<file path="src/rtl/kara_pkg.sv">
// kara_pkg: shared definitions for the Karatsuba split/issue front end.
//   - kara_state_t   : FSM state encoding (IDLE, MUL_HI, MUL_LO, MUL_MID, FORM, HOLD)
//   - KARA_W/KARA_H  : default operand width and derived half width
//   - kara_mid_width : width of the middle-sum product zm (W+2)
package kara_pkg;

  localparam int KARA_W = 32;
  localparam int KARA_H = KARA_W / 2;

  typedef enum logic [2:0] {
    ST_IDLE    = 3'd0,
    ST_MUL_HI  = 3'd1,
    ST_MUL_LO  = 3'd2,
    ST_MUL_MID = 3'd3,
    ST_FORM    = 3'd4,
    ST_HOLD    = 3'd5
  } kara_state_t;

  // (H+1)x(H+1) product of the two middle sums needs 2*(W/2+1) = W+2 bits.
  function automatic int kara_mid_width(input int w);
    return w + 2;
  endfunction

endpackage

</file>
<file path="src/rtl/karatsuba_split_issue_if.sv">
// karatsuba_split_issue_if: operand input handshake and term output handshake
// of the Karatsuba front end.
//   in_valid/in_ready/a/b          : operand pair transfer (producer -> block)
//   out_valid/out_ready/mult1..3   : aligned 2W-bit terms (block -> summing stage)
//   busy                           : block is not idle
// modport slave  : the multiplier front end
// modport master : the agent driving operands and accepting terms
interface karatsuba_split_issue_if
  import kara_pkg::*;
#(
  parameter int W = KARA_W
);

  logic           in_valid;
  logic           in_ready;
  logic [W-1:0]   a;
  logic [W-1:0]   b;
  logic           out_valid;
  logic           out_ready;
  logic [2*W-1:0] mult1;
  logic [2*W-1:0] mult2;
  logic [2*W-1:0] mult3;
  logic           busy;

  modport master (
    output in_valid, a, b, out_ready,
    input  in_ready, out_valid, mult1, mult2, mult3, busy
  );

  modport slave (
    input  in_valid, a, b, out_ready,
    output in_ready, out_valid, mult1, mult2, mult3, busy
  );

endinterface

</file>
<file path="src/rtl/kara_half_mul.sv">
// kara_half_mul: the single shared unsigned NxN multiplier (N = H+1).
// Build option KARA_MUL_PIPE_EN: when defined, the product is registered
// (one cycle latency) and the module gains clk/rst ports; when undefined the
// product is purely combinational.
// Ports:
//   clk, rst : clock / async active-high reset (KARA_MUL_PIPE_EN only)
//   op_a     : N-bit unsigned operand
//   op_b     : N-bit unsigned operand
//   prod     : 2N-bit unsigned product
module kara_half_mul
  import kara_pkg::*;
#(
  parameter int N = KARA_H + 1
) (
`ifdef KARA_MUL_PIPE_EN
  input  logic           clk,
  input  logic           rst,
`endif
  input  logic [N-1:0]   op_a,
  input  logic [N-1:0]   op_b,
  output logic [2*N-1:0] prod
);

  logic [2*N-1:0] prod_s;

  assign prod_s = op_a * op_b;

`ifdef KARA_MUL_PIPE_EN
  logic [2*N-1:0] prod_r;

  // Output register of the pipelined multiplier.
  always_ff @(posedge clk or posedge rst) begin
    if (rst) begin
      prod_r <= {(2*N){1'b0}};
    end else begin
      prod_r <= prod_s;
    end
  end

  assign prod = prod_r;
`else
  assign prod = prod_s;
`endif

endmodule

</file>
<file path="src/rtl/karatsuba_split_issue.sv">
// karatsuba_split_issue: front end of the WxW Karatsuba multiplier.
// Accepts an operand pair, computes z2 = aH*bH, z0 = aL*bL and
// zm = (aH+aL)*(bH+bL) one after another on one shared (H+1)x(H+1)
// multiplier, then issues mult1 = z2<<W, mult2 = (zm-z2-z0)<<H, mult3 = z0.
// mult1+mult2+mult3 equals a*b exactly.
// Build option KARA_MUL_PIPE_EN: registered multiplier, each MUL_* state lasts
// two cycles (phase bit), out_valid rises 7 edges after accept instead of 4.
// Ports:
//   clk : rising-edge clock
//   rst : asynchronous reset, active-high
//   bus : karatsuba_split_issue_if.slave (in_valid/in_ready/a/b,
//         out_valid/out_ready/mult1..3, busy)
module karatsuba_split_issue
  import kara_pkg::*;
#(
  parameter int W = KARA_W   // must be even
) (
  input  logic                   clk,
  input  logic                   rst,
  karatsuba_split_issue_if.slave bus
);

  localparam int H  = W / 2;
  localparam int HN = H + 1;
  localparam int MW = kara_mid_width(W);

  kara_state_t    state_r;
  kara_state_t    state_s;

  logic [W-1:0]   a_r;
  logic [W-1:0]   b_r;
  logic [W-1:0]   z2_r;
  logic [W-1:0]   z0_r;
  logic [MW-1:0]  zm_r;
  logic [2*W-1:0] mult1_r;
  logic [2*W-1:0] mult2_r;
  logic [2*W-1:0] mult3_r;
  logic           out_valid_r;

  logic [HN-1:0]  op_a_s;
  logic [HN-1:0]  op_b_s;
  logic [MW-1:0]  prod_s;
  logic [MW-1:0]  z1_s;
  logic [2*W-1:0] mult1_s;
  logic [2*W-1:0] mult2_s;
  logic [2*W-1:0] mult3_s;
  logic           in_mul_s;
  logic           mul_done_s;

  assign in_mul_s = (state_r == ST_MUL_HI) || (state_r == ST_MUL_LO) ||
                    (state_r == ST_MUL_MID);

`ifdef KARA_MUL_PIPE_EN
  logic phase_r;
  logic phase_s;

  // Product for the current operands appears one cycle late, so each
  // multiply state finishes on its second cycle.
  assign mul_done_s = phase_r;
`else
  assign mul_done_s = 1'b1;
`endif

  // Shared multiplier operand select; the halves get a zero top bit.
  always_comb begin
    op_a_s = {HN{1'b0}};
    op_b_s = {HN{1'b0}};
    case (state_r)
      ST_MUL_HI: begin
        op_a_s = {1'b0, a_r[W-1:H]};
        op_b_s = {1'b0, b_r[W-1:H]};
      end
      ST_MUL_LO: begin
        op_a_s = {1'b0, a_r[H-1:0]};
        op_b_s = {1'b0, b_r[H-1:0]};
      end
      ST_MUL_MID: begin
        op_a_s = {1'b0, a_r[W-1:H]} + {1'b0, a_r[H-1:0]};
        op_b_s = {1'b0, b_r[W-1:H]} + {1'b0, b_r[H-1:0]};
      end
      default: begin
        op_a_s = {HN{1'b0}};
        op_b_s = {HN{1'b0}};
      end
    endcase
  end

  kara_half_mul #(
    .N (HN)
  ) u_half_mul (
`ifdef KARA_MUL_PIPE_EN
    .clk  (clk),
    .rst  (rst),
`endif
    .op_a (op_a_s),
    .op_b (op_b_s),
    .prod (prod_s)
  );

  // z1 = zm - z2 - z0 is always non-negative and below 2^(W+1).
  assign z1_s    = zm_r - {2'b00, z2_r} - {2'b00, z0_r};
  assign mult1_s = {z2_r, {W{1'b0}}};
  assign mult2_s = {{(2*W-MW){1'b0}}, z1_s} << H;
  assign mult3_s = {{W{1'b0}}, z0_r};

  // FSM state register.
  always_ff @(posedge clk or posedge rst) begin
    if (rst) begin
      state_r <= ST_IDLE;
    end else begin
      state_r <= state_s;
    end
  end

`ifdef KARA_MUL_PIPE_EN
  // Phase bit register for the two-cycle multiply states.
  always_ff @(posedge clk or posedge rst) begin
    if (rst) begin
      phase_r <= 1'b0;
    end else begin
      phase_r <= phase_s;
    end
  end
`endif

  // FSM next-state logic.
  always_comb begin
    state_s = state_r;
`ifdef KARA_MUL_PIPE_EN
    phase_s = 1'b0;
    if (in_mul_s) begin
      phase_s = ~phase_r;
    end else begin
      phase_s = 1'b0;
    end
`endif
    case (state_r)
      ST_IDLE: begin
        if (bus.in_valid) begin
          state_s = ST_MUL_HI;
        end else begin
          state_s = ST_IDLE;
        end
      end
      ST_MUL_HI: begin
        if (mul_done_s) begin
          state_s = ST_MUL_LO;
        end else begin
          state_s = ST_MUL_HI;
        end
      end
      ST_MUL_LO: begin
        if (mul_done_s) begin
          state_s = ST_MUL_MID;
        end else begin
          state_s = ST_MUL_LO;
        end
      end
      ST_MUL_MID: begin
        if (mul_done_s) begin
          state_s = ST_FORM;
        end else begin
          state_s = ST_MUL_MID;
        end
      end
      ST_FORM: begin
        state_s = ST_HOLD;
      end
      ST_HOLD: begin
        if (bus.out_ready) begin
          state_s = ST_IDLE;
        end else begin
          state_s = ST_HOLD;
        end
      end
      default: begin
        state_s = ST_IDLE;
      end
    endcase
  end

  // Operand capture, sub-product registers and issued terms.
  always_ff @(posedge clk or posedge rst) begin
    if (rst) begin
      a_r         <= {W{1'b0}};
      b_r         <= {W{1'b0}};
      z2_r        <= {W{1'b0}};
      z0_r        <= {W{1'b0}};
      zm_r        <= {MW{1'b0}};
      mult1_r     <= {(2*W){1'b0}};
      mult2_r     <= {(2*W){1'b0}};
      mult3_r     <= {(2*W){1'b0}};
      out_valid_r <= 1'b0;
    end else begin
      case (state_r)
        ST_IDLE: begin
          if (bus.in_valid) begin
            a_r <= bus.a;
            b_r <= bus.b;
          end
        end
        ST_MUL_HI: begin
          // High two product bits are zero for half-width operands.
          if (mul_done_s) begin
            z2_r <= prod_s[W-1:0];
          end
        end
        ST_MUL_LO: begin
          if (mul_done_s) begin
            z0_r <= prod_s[W-1:0];
          end
        end
        ST_MUL_MID: begin
          if (mul_done_s) begin
            zm_r <= prod_s;
          end
        end
        ST_FORM: begin
          mult1_r     <= mult1_s;
          mult2_r     <= mult2_s;
          mult3_r     <= mult3_s;
          out_valid_r <= 1'b1;
        end
        ST_HOLD: begin
          // Terms are left in place after release.
          if (bus.out_ready) begin
            out_valid_r <= 1'b0;
          end
        end
        default: begin
          out_valid_r <= 1'b0;
        end
      endcase
    end
  end

  assign bus.in_ready  = (state_r == ST_IDLE);
  assign bus.busy      = (state_r != ST_IDLE);
  assign bus.out_valid = out_valid_r;
  assign bus.mult1     = mult1_r;
  assign bus.mult2     = mult2_r;
  assign bus.mult3     = mult3_r;

endmodule

</file>
<file path="src/flat_wrapper.sv">
// flat-port wrapper written by rule: the top's interface ports become plain ports
module karatsuba_split_issue_flat import kara_pkg::*;
#(
  parameter int W = KARA_W                  
)
  (clk, rst, bus_in_valid, bus_a, bus_b, bus_out_ready, bus_in_ready, bus_out_valid, bus_mult1, bus_mult2, bus_mult3, bus_busy);
  karatsuba_split_issue_if #(.W(W)) bus_i ();
  input  logic clk;
  input  logic rst;
  input wire logic [$bits(bus_i.in_valid)-1:0] bus_in_valid;
  input wire logic [$bits(bus_i.a)-1:0] bus_a;
  input wire logic [$bits(bus_i.b)-1:0] bus_b;
  input wire logic [$bits(bus_i.out_ready)-1:0] bus_out_ready;
  output wire logic [$bits(bus_i.in_ready)-1:0] bus_in_ready;
  output wire logic [$bits(bus_i.out_valid)-1:0] bus_out_valid;
  output wire logic [$bits(bus_i.mult1)-1:0] bus_mult1;
  output wire logic [$bits(bus_i.mult2)-1:0] bus_mult2;
  output wire logic [$bits(bus_i.mult3)-1:0] bus_mult3;
  output wire logic [$bits(bus_i.busy)-1:0] bus_busy;
  assign bus_i.in_valid = bus_in_valid;
  assign bus_i.a = bus_a;
  assign bus_i.b = bus_b;
  assign bus_i.out_ready = bus_out_ready;
  assign bus_in_ready = bus_i.in_ready;
  assign bus_out_valid = bus_i.out_valid;
  assign bus_mult1 = bus_i.mult1;
  assign bus_mult2 = bus_i.mult2;
  assign bus_mult3 = bus_i.mult3;
  assign bus_busy = bus_i.busy;
  karatsuba_split_issue #(.W(W)) u_core (.clk(clk), .rst(rst), .bus(bus_i));
endmodule
</file>
<file path="config.mk">
export PLATFORM = ihp-sg13g2
export DESIGN_NAME = karatsuba_split_issue_flat
export DESIGN_NICKNAME = d
export VERILOG_FILES = /design/src/rtl/kara_pkg.sv /design/src/rtl/karatsuba_split_issue_if.sv /design/src/rtl/kara_half_mul.sv /design/src/rtl/karatsuba_split_issue.sv /design/src/flat_wrapper.sv
export SDC_FILE = /design/constraint.sdc
export NUM_CORES = 1
export LEC_CHECK = 0
export BUFFER_PORTS_ARGS = -buffer_cell sg13g2_buf_4
export CAP_MARGIN = 20
export CORE_ASPECT_RATIO = 0.7
export CORE_MARGIN = 24
export CORE_UTILIZATION = 64
export DETAILED_ROUTE_END_ITERATION = 10
export PLACE_DENSITY = 0.84
export SYNTH_ARGS = -nofsm -noshare
export SYNTH_HDL_FRONTEND = slang
export SYNTH_SLANG_ARGS = --single-unit
</file>
<file path="constraint.sdc">
create_clock -name clk -period 6.7 [get_ports clk]
set_input_delay 0 -clock clk [delete_from_list [all_inputs] [get_ports clk]]
set_output_delay 0 -clock clk [all_outputs]
set_load 0.01 [all_outputs]
</file>
==> results of run 1 <==
## state kept, by name (all words and copies together), names as in the netlist
register              cells
u_core.a_r               32
u_core.b_r               32
u_core.bus.mult1         32
u_core.bus.mult2         34
u_core.bus.mult3         32
u_core.bus.out_valid      1
u_core.state_r            3
u_core.z0_r              32
u_core.z2_r              32
u_core.zm_r              34
## final timing paths
kind	startpoint	to	slack, ps	depth (start not counted)
setup / recovery	u_core.a_r[17]	u_core.z2_r[31]	400	35
hold / removal	bus_in_valid	u_core.a_r[2]	60	3
setup reg to reg	u_core.a_r[17]	u_core.z2_r[31]	400	35
hold reg to reg	u_core.bus.mult2[31]	u_core.bus.mult2[31]	280	2
max in group asynchronous	rst	u_core.bus.mult2[43]	5000	8
min in group asynchronous	rst	u_core.zm_r[5]	270	2
## cell usage in the layout (no fill, tap or decap), types with 56 or more instances in the layout
| master | count |
|---|---|
| inv_1 | 134 |
| o21ai_1 | 469 |
| and2_1 | 124 |
| a22oi_1 | 124 |
| dlygate4sd3_1 | 66 |
| nand3_1 | 132 |
| buf_1 | 325 |
| xor2_1 | 145 |
| a21o_1 | 117 |
| dfrbpq_1 | 264 |
| nor3_1 | 84 |
| nand2_1 | 527 |
| mux2_1 | 212 |
| buf_4 | 169 |
| nand2b_1 | 104 |
| or2_1 | 86 |
| nand4_1 | 56 |
| nor2b_1 | 105 |
| xnor2_1 | 429 |
| nor2_1 | 448 |
| a221oi_1 | 105 |
| a21oi_1 | 294 |
| tielo | 94 |
## critical path, delay by kind of cell (launching register included)
kind | cells | cell delay, ps
compound gates | 12 | 2040
flops | 1 | 260
xor+xnor | 7 | 1300
mux | 2 | 360
buf+inv | 4 | 660
simple gates | 10 | 1540
## per-layer routing
metal   share of wire [%]  track usage (%)  vias up
Metal5                1.8            0.531        -
Metal4                7.5            0.724      192
Metal3                 46             23.8     1946
Metal2                 45             31.5    15500
Metal1                  -                -    16400
## cell type report
type                    instances  area [µm²]
repair buffers                582        6100
tie cells                      94         682
flip-flops and latches        264       12900
multi-input cells            3778       39800
fillers                      4534       28500
inverters                     136         744
clock buffers                  49        2220
## metrics by stage
step	instance area (µm²)	hold slack (ps)	util (%)	instances
floorplan	60300	86.1	-	5007
global placement	58700	183	64.5	4731
detailed placement	58700	182	64.5	4731
CTS	62000	17.9	68.1	4846
global route	62500	41.3	68.7	4903
finish	62500	62.4	68.7	4903
## cells by family (layout without fill, tap and decap cells)
kind of cell	after synthesis	in the layout	synth area share (%)
AO/OA/AOI/OAI	1117	1117	19.1
AND/OR/NAND/NOR	1875	1875	27.1
flip-flops	264	264	21.7
other	1	94	0.0122
multiplexers	212	212	6.45
buffers and inverters	871	767	11.7
XOR/XNOR	574	574	14.0
## what timing repair did
item,in CTS,in global routing
hold endpoints to repair,67,0
hold buffers,66,0
gates resized for setup,0,6
setup endpoints to repair,0,26
setup buffers,0,57
==> impl_metrics.tcl, run 1 <==
set metrics [dict create \
    grt_first_pass_wirelength_mm 215 \
    cp_max_fo 8 \
    ios 263 \
    timing.setup.tns_ps 0 \
    status "complete, no violations" \
    cts_buffers 42 \
    grt_pass1_vias 32100 \
    arrival_ps 6460 \
    relSlewSlack_pct 76.2 \
    nNetsFinal 4966 \
    ys_top_cells_by_area "dfrbpq_1 (22%), xnor2_1 (10%), o21ai_1 (7.1%)" \
    critPathLaunchType "flip-flop" \
    yosysSeqAreaShare_pct 21.7 \
    taps 0 \
    area_delta_synth_final_pct 4.75 \
    fmax_mhz 159 \
    max_slew.worst_pin.slew_ps 598 \
    ant_nets 0 \
    grt_max_degree 9 \
    synth_top_area_share_pct 21.7 \
    clock-sinks 264 \
    crit_path_end_kind "flip-flop" \
    h-tree-depth 3 \
    port-buffer-count 168 \
    viasPerCell 6.94 \
    finalCriticalPeriod_ps 6300 \
    fp.dieH_um 303 \
    grt_use_total_pct 14.0 \
    antenna_found_initial 0 \
    crit_slowest_cell "a221oi_1" \
    cts_max_path_buffers 3 \
    min_path_type "input pin to flip-flop" \
    synth_flop_cell "dfrbpq_1" \
    core_area_um2 91000 \
    die_area_um2 125000 \
    synthDistinctLibCells 38 \
    yosys_register_bits 264 \
    yosysWarnings 1 \
    synth_largest_area_cell "dfrbpq_1" \
    cts_tree "built" \
    fanout_violations 0 \
    final-hold-violation-count 0 \
    fin_crit_sh_pct 94.1 \
    syn_area_um2 59700 \
    drc 0 \
    pre_cts_ws_ps 82.9 \
    path_clk_slew_ps 30 \
    critPathKind "flip-flop to flip-flop" \
    clock_latency_ps 290 \
    rows 66 \
    ys_top_cells_by_count "buf_1 (529), nand2_1 (527), o21ai_1 (469)" \
    ctsRootBufferMaster "buf_16" \
    finalWorstSetupSlack_ps 396 \
    drt-pass1-iter-count 5 \
    hpwlAfterDp_mm 113 \
    crit_path_frequent_cell "xnor2_1" \
    vias 34000 \
    metal2_length_mm 63.2 \
    cap_violations 0 \
    grt_remaining_overflow 0 \
    gp_congestion 0.602 \
    wl_per_cell_um 28.7 \
    drtIter0Drc 2685 \
    critPathMaxStageDelay_ps 340 \
    metal4WireLength_mm 10.5 \
    synthCells 4914 \
    antennaDiodeCount 0 \
    synth.most_common_cell "buf_1" \
    fin_skew_ps 15.6 \
    cp.required_ps 6860 \
    die_w_um 413 \
    drt_wl_total_mm 141 \
    syn_avg_cell_area_um2 12.1 \
    wl_metal3_mm 64.3 \
    initial_core_util_pct 65.6 \
    final_max_slew_viol_count 0 \
    setup_viol_count_final 0 \
    drive_above_1_share_pct 5.75 \
]
Power of run 1 is not shown: default switching activity piles up to over one toggle a cycle in this logic, so the estimate is an artifact.
==> inputs of run 2 (changes only) <==
- CORE_ASPECT_RATIO: 0.7 -> 1.1
==> impl_metrics.tcl, run 2 (synthesized netlist as in run 1, its figures left out) <==
set metrics [dict create \
    fill_cells 4666 \
    reg2regPathDepth 35 \
    worstHoldEndpoint "u_core.a_r[17]" \
    crit_path_end_kind "flip-flop" \
    core_area_um2 92400 \
    min_path_type "input pin to flip-flop" \
    critPathKind "flip-flop to flip-flop" \
    fin_skew_ps 20.2 \
    cp_max_fo 8 \
    crit_slowest_cell "or3_1" \
    grtUsagemetal4_pct 1.21 \
    regArea_um2 12900 \
    hold-path-cell-count 3 \
    setup_viol_count_final 0 \
    metal3_usage_pct 21.2 \
    arrival_ps 6440 \
    cts_buffers 42 \
    antennaDiodeCount 0 \
    taps 0 \
    h-tree-depth 3 \
    fp.dieH_um 368 \
    cts_max_path_buffers 3 \
    r2r_slack_ps 420 \
    gp_congestion 0.598 \
    drt-pass1-iter-count 5 \
    reg2reg_from "u_core.a_r[18]" \
    critPathMaxStageDelay_ps 260 \
    cts_tree "built" \
    final_cell_mix "nand2_1 (526), o21ai_1 (469), nor2_1 (447)" \
    multi_input_area_um2 39800 \
    ant_nets 0 \
    die_area_um2 125000 \
    nNetsFinal 4930 \
    ctsRootBufferMaster "buf_16" \
    holdCritStartpoint "bus_in_valid" \
    die_w_um 339 \
    rows 84 \
    cap_violations 0 \
    grt_remaining_overflow 0 \
    grt_first_pass_wirelength_mm 209 \
    crit_path_frequent_cell "xnor2_1" \
    clock-sinks 264 \
    drtIter0Drc 2701 \
    cp.required_ps 6850 \
    mostFrequentLayoutCell "nand2_1" \
    path_clk_slew_ps 30 \
    grt_pass1_vias 31300 \
    drive_above_1_share_pct 5.63 \
    relSlewSlack_pct 74.9 \
    fin_crit_sh_pct 93.8 \
    grt_max_degree 9 \
    ios 263 \
    max_slew.worst_pin.slew_ps 630 \
    rr_endpoint "u_core.z2_r[31]" \
    vias 33600 \
    critPathLaunchType "flip-flop" \
    metal2_usage_pct 33.0 \
    rsz0062_at_grt "no" \
    final_max_slew_viol_count 0 \
    busiest_layer "Metal2" \
    viasPerCell 6.90 \
    finalCriticalPeriod_ps 6280 \
    grt_use_total_pct 13.6 \
    status "complete, no violations" \
    port-buffer-count 168 \
    final-hold-violation-count 0 \
    fanout_violations 0 \
    timing.setup.tns_ps 0 \
    wl_per_cell_um 27.8 \
    antenna_found_initial 0 \
    fmax_mhz 159 \
    area_delta_synth_final_pct 4.30 \
    hpwlAfterDp_mm 106 \
    clock_latency_ps 290 \
    drc 0 \
    drt_wl_total_mm 135 \
    initial_core_util_pct 64.6 \
]
## run 2: cell types whose count changed in the layout (fill, tap and decap cells not counted), sizes merged
| cell | change |
|---|---|
| dlygate4sd3 | +1 |
| buf | -37 |
## run 2: repair_timing
action / in CTS / in global routing
setup buffers: 0 / 29
hold buffers: 66 / 1
endpoints found under the hold margin: 67 / 5
gates resized for setup: 0 / 7
endpoints found under the setup margin: 0 / 20
## run 2: routing by layer
| metal | wire length (µm) | share of wire [%] |
|---|---|---|
| Metal2 | 63000 | 47 |
| Metal3 | 58600 | 43 |
| Metal4 | 12800 | 9.5 |
| Metal5 | 906 | 0.67 |
## run 2: worst max-delay path, delay by kind of cell (launching register included)
kind | cells | cell delay (ps)
flops | 1 | 210
simple gates | 10 | 1610
xor+xnor | 8 | 1400
mux | 1 | 130
buf+inv | 4 | 670
compound gates | 12 | 2090
## run 2: final cells by class
| class | instances | area share [%] |
|---|---|---|
| clock buffer | 49 | 3.57 |
| inverter | 136 | 1.20 |
| multi-input combinational | 3778 | 64.0 |
| sequential | 264 | 20.8 |
| tie | 94 | 1.10 |
| timing repair buffer | 546 | 9.38 |
## run 2: through the flow
step	worst slack, ps	utilization (%)	cells	hold WS [ps]	cell area, µm²
final	415	67.4	4867	103	62200
after global routing	3.06	67.4	4867	53.5	62200
after CTS	241	67.0	4837	3.04	61900
after detailed placement	319	63.5	4722	186	58600
after global placement	453	63.5	4722	183	58600
after floorplan	1730	-	5007	86.1	60300
## run 2: worst max-delay path by stage
stage | cells after the start | from | endpoint
2_1_floorplan | 42 | u_core.a_r[17] | u_core.z0_r[31]
3_3_place_gp | 32 | u_core.a_r[20] | u_core.z0_r[31]
3_5_place_dp | 32 | u_core.a_r[20] | u_core.zm_r[31]
4_1_cts | 34 | u_core.a_r[20] | u_core.z2_r[31]
5_1_grt | 30 | u_core.b_r[17] | u_core.z2_r[31]
6_report | 35 | u_core.a_r[18] | u_core.z2_r[31]
Power of run 2 is left out for the same reason.
==> inputs of run 3 (changes only) <==
- GPL_TIMING_DRIVEN: unset -> 0
==> impl_metrics.tcl, run 3 (synthesized netlist as in run 1, its figures left out) <==
set metrics [dict create \
    status "complete, no violations" \
    h-tree-depth 3 \
    fin_skew_ps 10.6 \
    antennaDiodeCount 0 \
    path_clk_slew_ps 30 \
    ant_nets 0 \
    nNetsFinal 5593 \
    reg2regPathDepth 46 \
    finalCriticalPeriod_ps 6390 \
    pre_cts_ws_ps -49.8 \
    busiest_layer "Metal2" \
    area_delta_synth_final_pct 13.9 \
    mostFrequentLayoutCell "buf_1" \
    hpwlAfterDp_mm 127 \
    drt-pass1-iter-count 5 \
    die_w_um 339 \
    rows 84 \
    metal2_usage_pct 38.4 \
    vias 36600 \
    wl_per_cell_um 28.7 \
    initial_core_util_pct 64.6 \
    drt_wl_total_mm 159 \
    grt_use_total_pct 15.9 \
    final_cell_mix "buf_1 (736), nand2_1 (525), o21ai_1 (469)" \
    final-hold-violation-count 0 \
    antenna_found_initial 0 \
    die_area_um2 125000 \
    rr_endpoint "u_core.z0_r[31]" \
    cts_tree "built" \
    gp_congestion 0.591 \
    grtUsagemetal4_pct 3.92 \
    viasPerCell 6.62 \
    reg2reg_from "u_core.a_r[19]" \
    cap_violations 0 \
    crit_path_end_kind "flip-flop" \
    grt_max_degree 9 \
    cp.required_ps 6850 \
    grt_pass1_vias 33500 \
    cts_max_path_buffers 3 \
    r2r_slack_ps 310 \
    arrival_ps 6540 \
    final-instance-count-excl-fill 5530 \
    metal3_usage_pct 23.2 \
    holdCritStartpoint "bus_in_valid" \
    grt_remaining_overflow 0 \
    fp.dieH_um 368 \
    drive_above_1_share_pct 9.11 \
    fanout_violations 0 \
    critPathKind "flip-flop to flip-flop" \
    clock-sinks 264 \
    ctsRootBufferMaster "buf_16" \
    drtIter0Drc 3477 \
    cp_max_fo 8 \
    relSlewSlack_pct 80.4 \
    finalWorstSetupSlack_ps 308 \
    fmax_mhz 156 \
    cts_buffers 42 \
    setup_viol_count_final 0 \
    hold_ws_ps 140 \
    port-buffer-count 168 \
    final_max_slew_viol_count 0 \
    hold-path-cell-count 4 \
    grt_first_pass_wirelength_mm 236 \
    drc 0 \
    fin_crit_sh_pct 95.4 \
    ios 263 \
    min_path_type "input pin to flip-flop" \
    worstHoldEndpoint "u_core.a_r[31]" \
    timing.setup.tns_ps 0 \
    crit_slowest_cell "a221oi_1" \
    taps 0 \
    critPathMaxStageDelay_ps 340 \
    core_area_um2 92400 \
    critPathLaunchType "flip-flop" \
    max_slew.worst_pin.slew_ps 492 \
    clock_latency_ps 280 \
    dp.cells 5397 \
]
run 3: how the worst max path moves through the flow:
stage	startpoint	end	slack, ps
finish	u_core.a_r[19]	u_core.z0_r[31]	310
global route	u_core.a_r[18]	u_core.z0_r[31]	-20
CTS	u_core.state_r[0]	u_core.z0_r[31]	10
detailed placement	u_core.state_r[0]	u_core.z0_r[31]	-50
global placement	rst	u_core.bus.mult1[59]	450
floorplan	u_core.a_r[17]	u_core.z0_r[31]	1730
run 3: worst max-delay path, delay by kind of cell, from the launching register on:
family	cells	cell delay [ps]
xor+xnor	6	960
simple gates	11	1120
buf+inv	18	2160
compound gates	10	1660
mux	1	140
flops	1	190
run 3: what timing repair did:
action,in CTS,in global routing
setup buffers,0,18
hold buffers,66,0
pin swaps,0,19
endpoints found under the hold margin,67,0
gates resized for setup,2,39
setup endpoints to repair,9,20
run 3: cell type report:
type                    instances  area (µm²)
fillers                      4462       24400
plain buffers                 735        6210
inverters                     136         744
clock buffers                  49        2220
multi-input cells            3778       39800
repair buffers                474        5320
tie cells                      94         682
flip-flops and latches        264       12900
run 3: metrics by stage:
stage | utilization (%) | instance area, µm²
2_1_floorplan | - | 60300
3_3_place_gp | 68.0 | 62800
3_5_place_dp | 69.7 | 64400
4_1_cts | 73.3 | 67700
5_1_grt | 73.6 | 68000
6_report | 73.6 | 68000
run 3: per-layer routing:
layer | vias to the layer above | wire length, µm
Metal1 | 17700 | -
Metal2 | 16400 | 70900
Metal3 | 2382 | 64000
Metal4 | 122 | 22800
Metal5 | - | 1020
Power of run 3 is left out for the same reason.
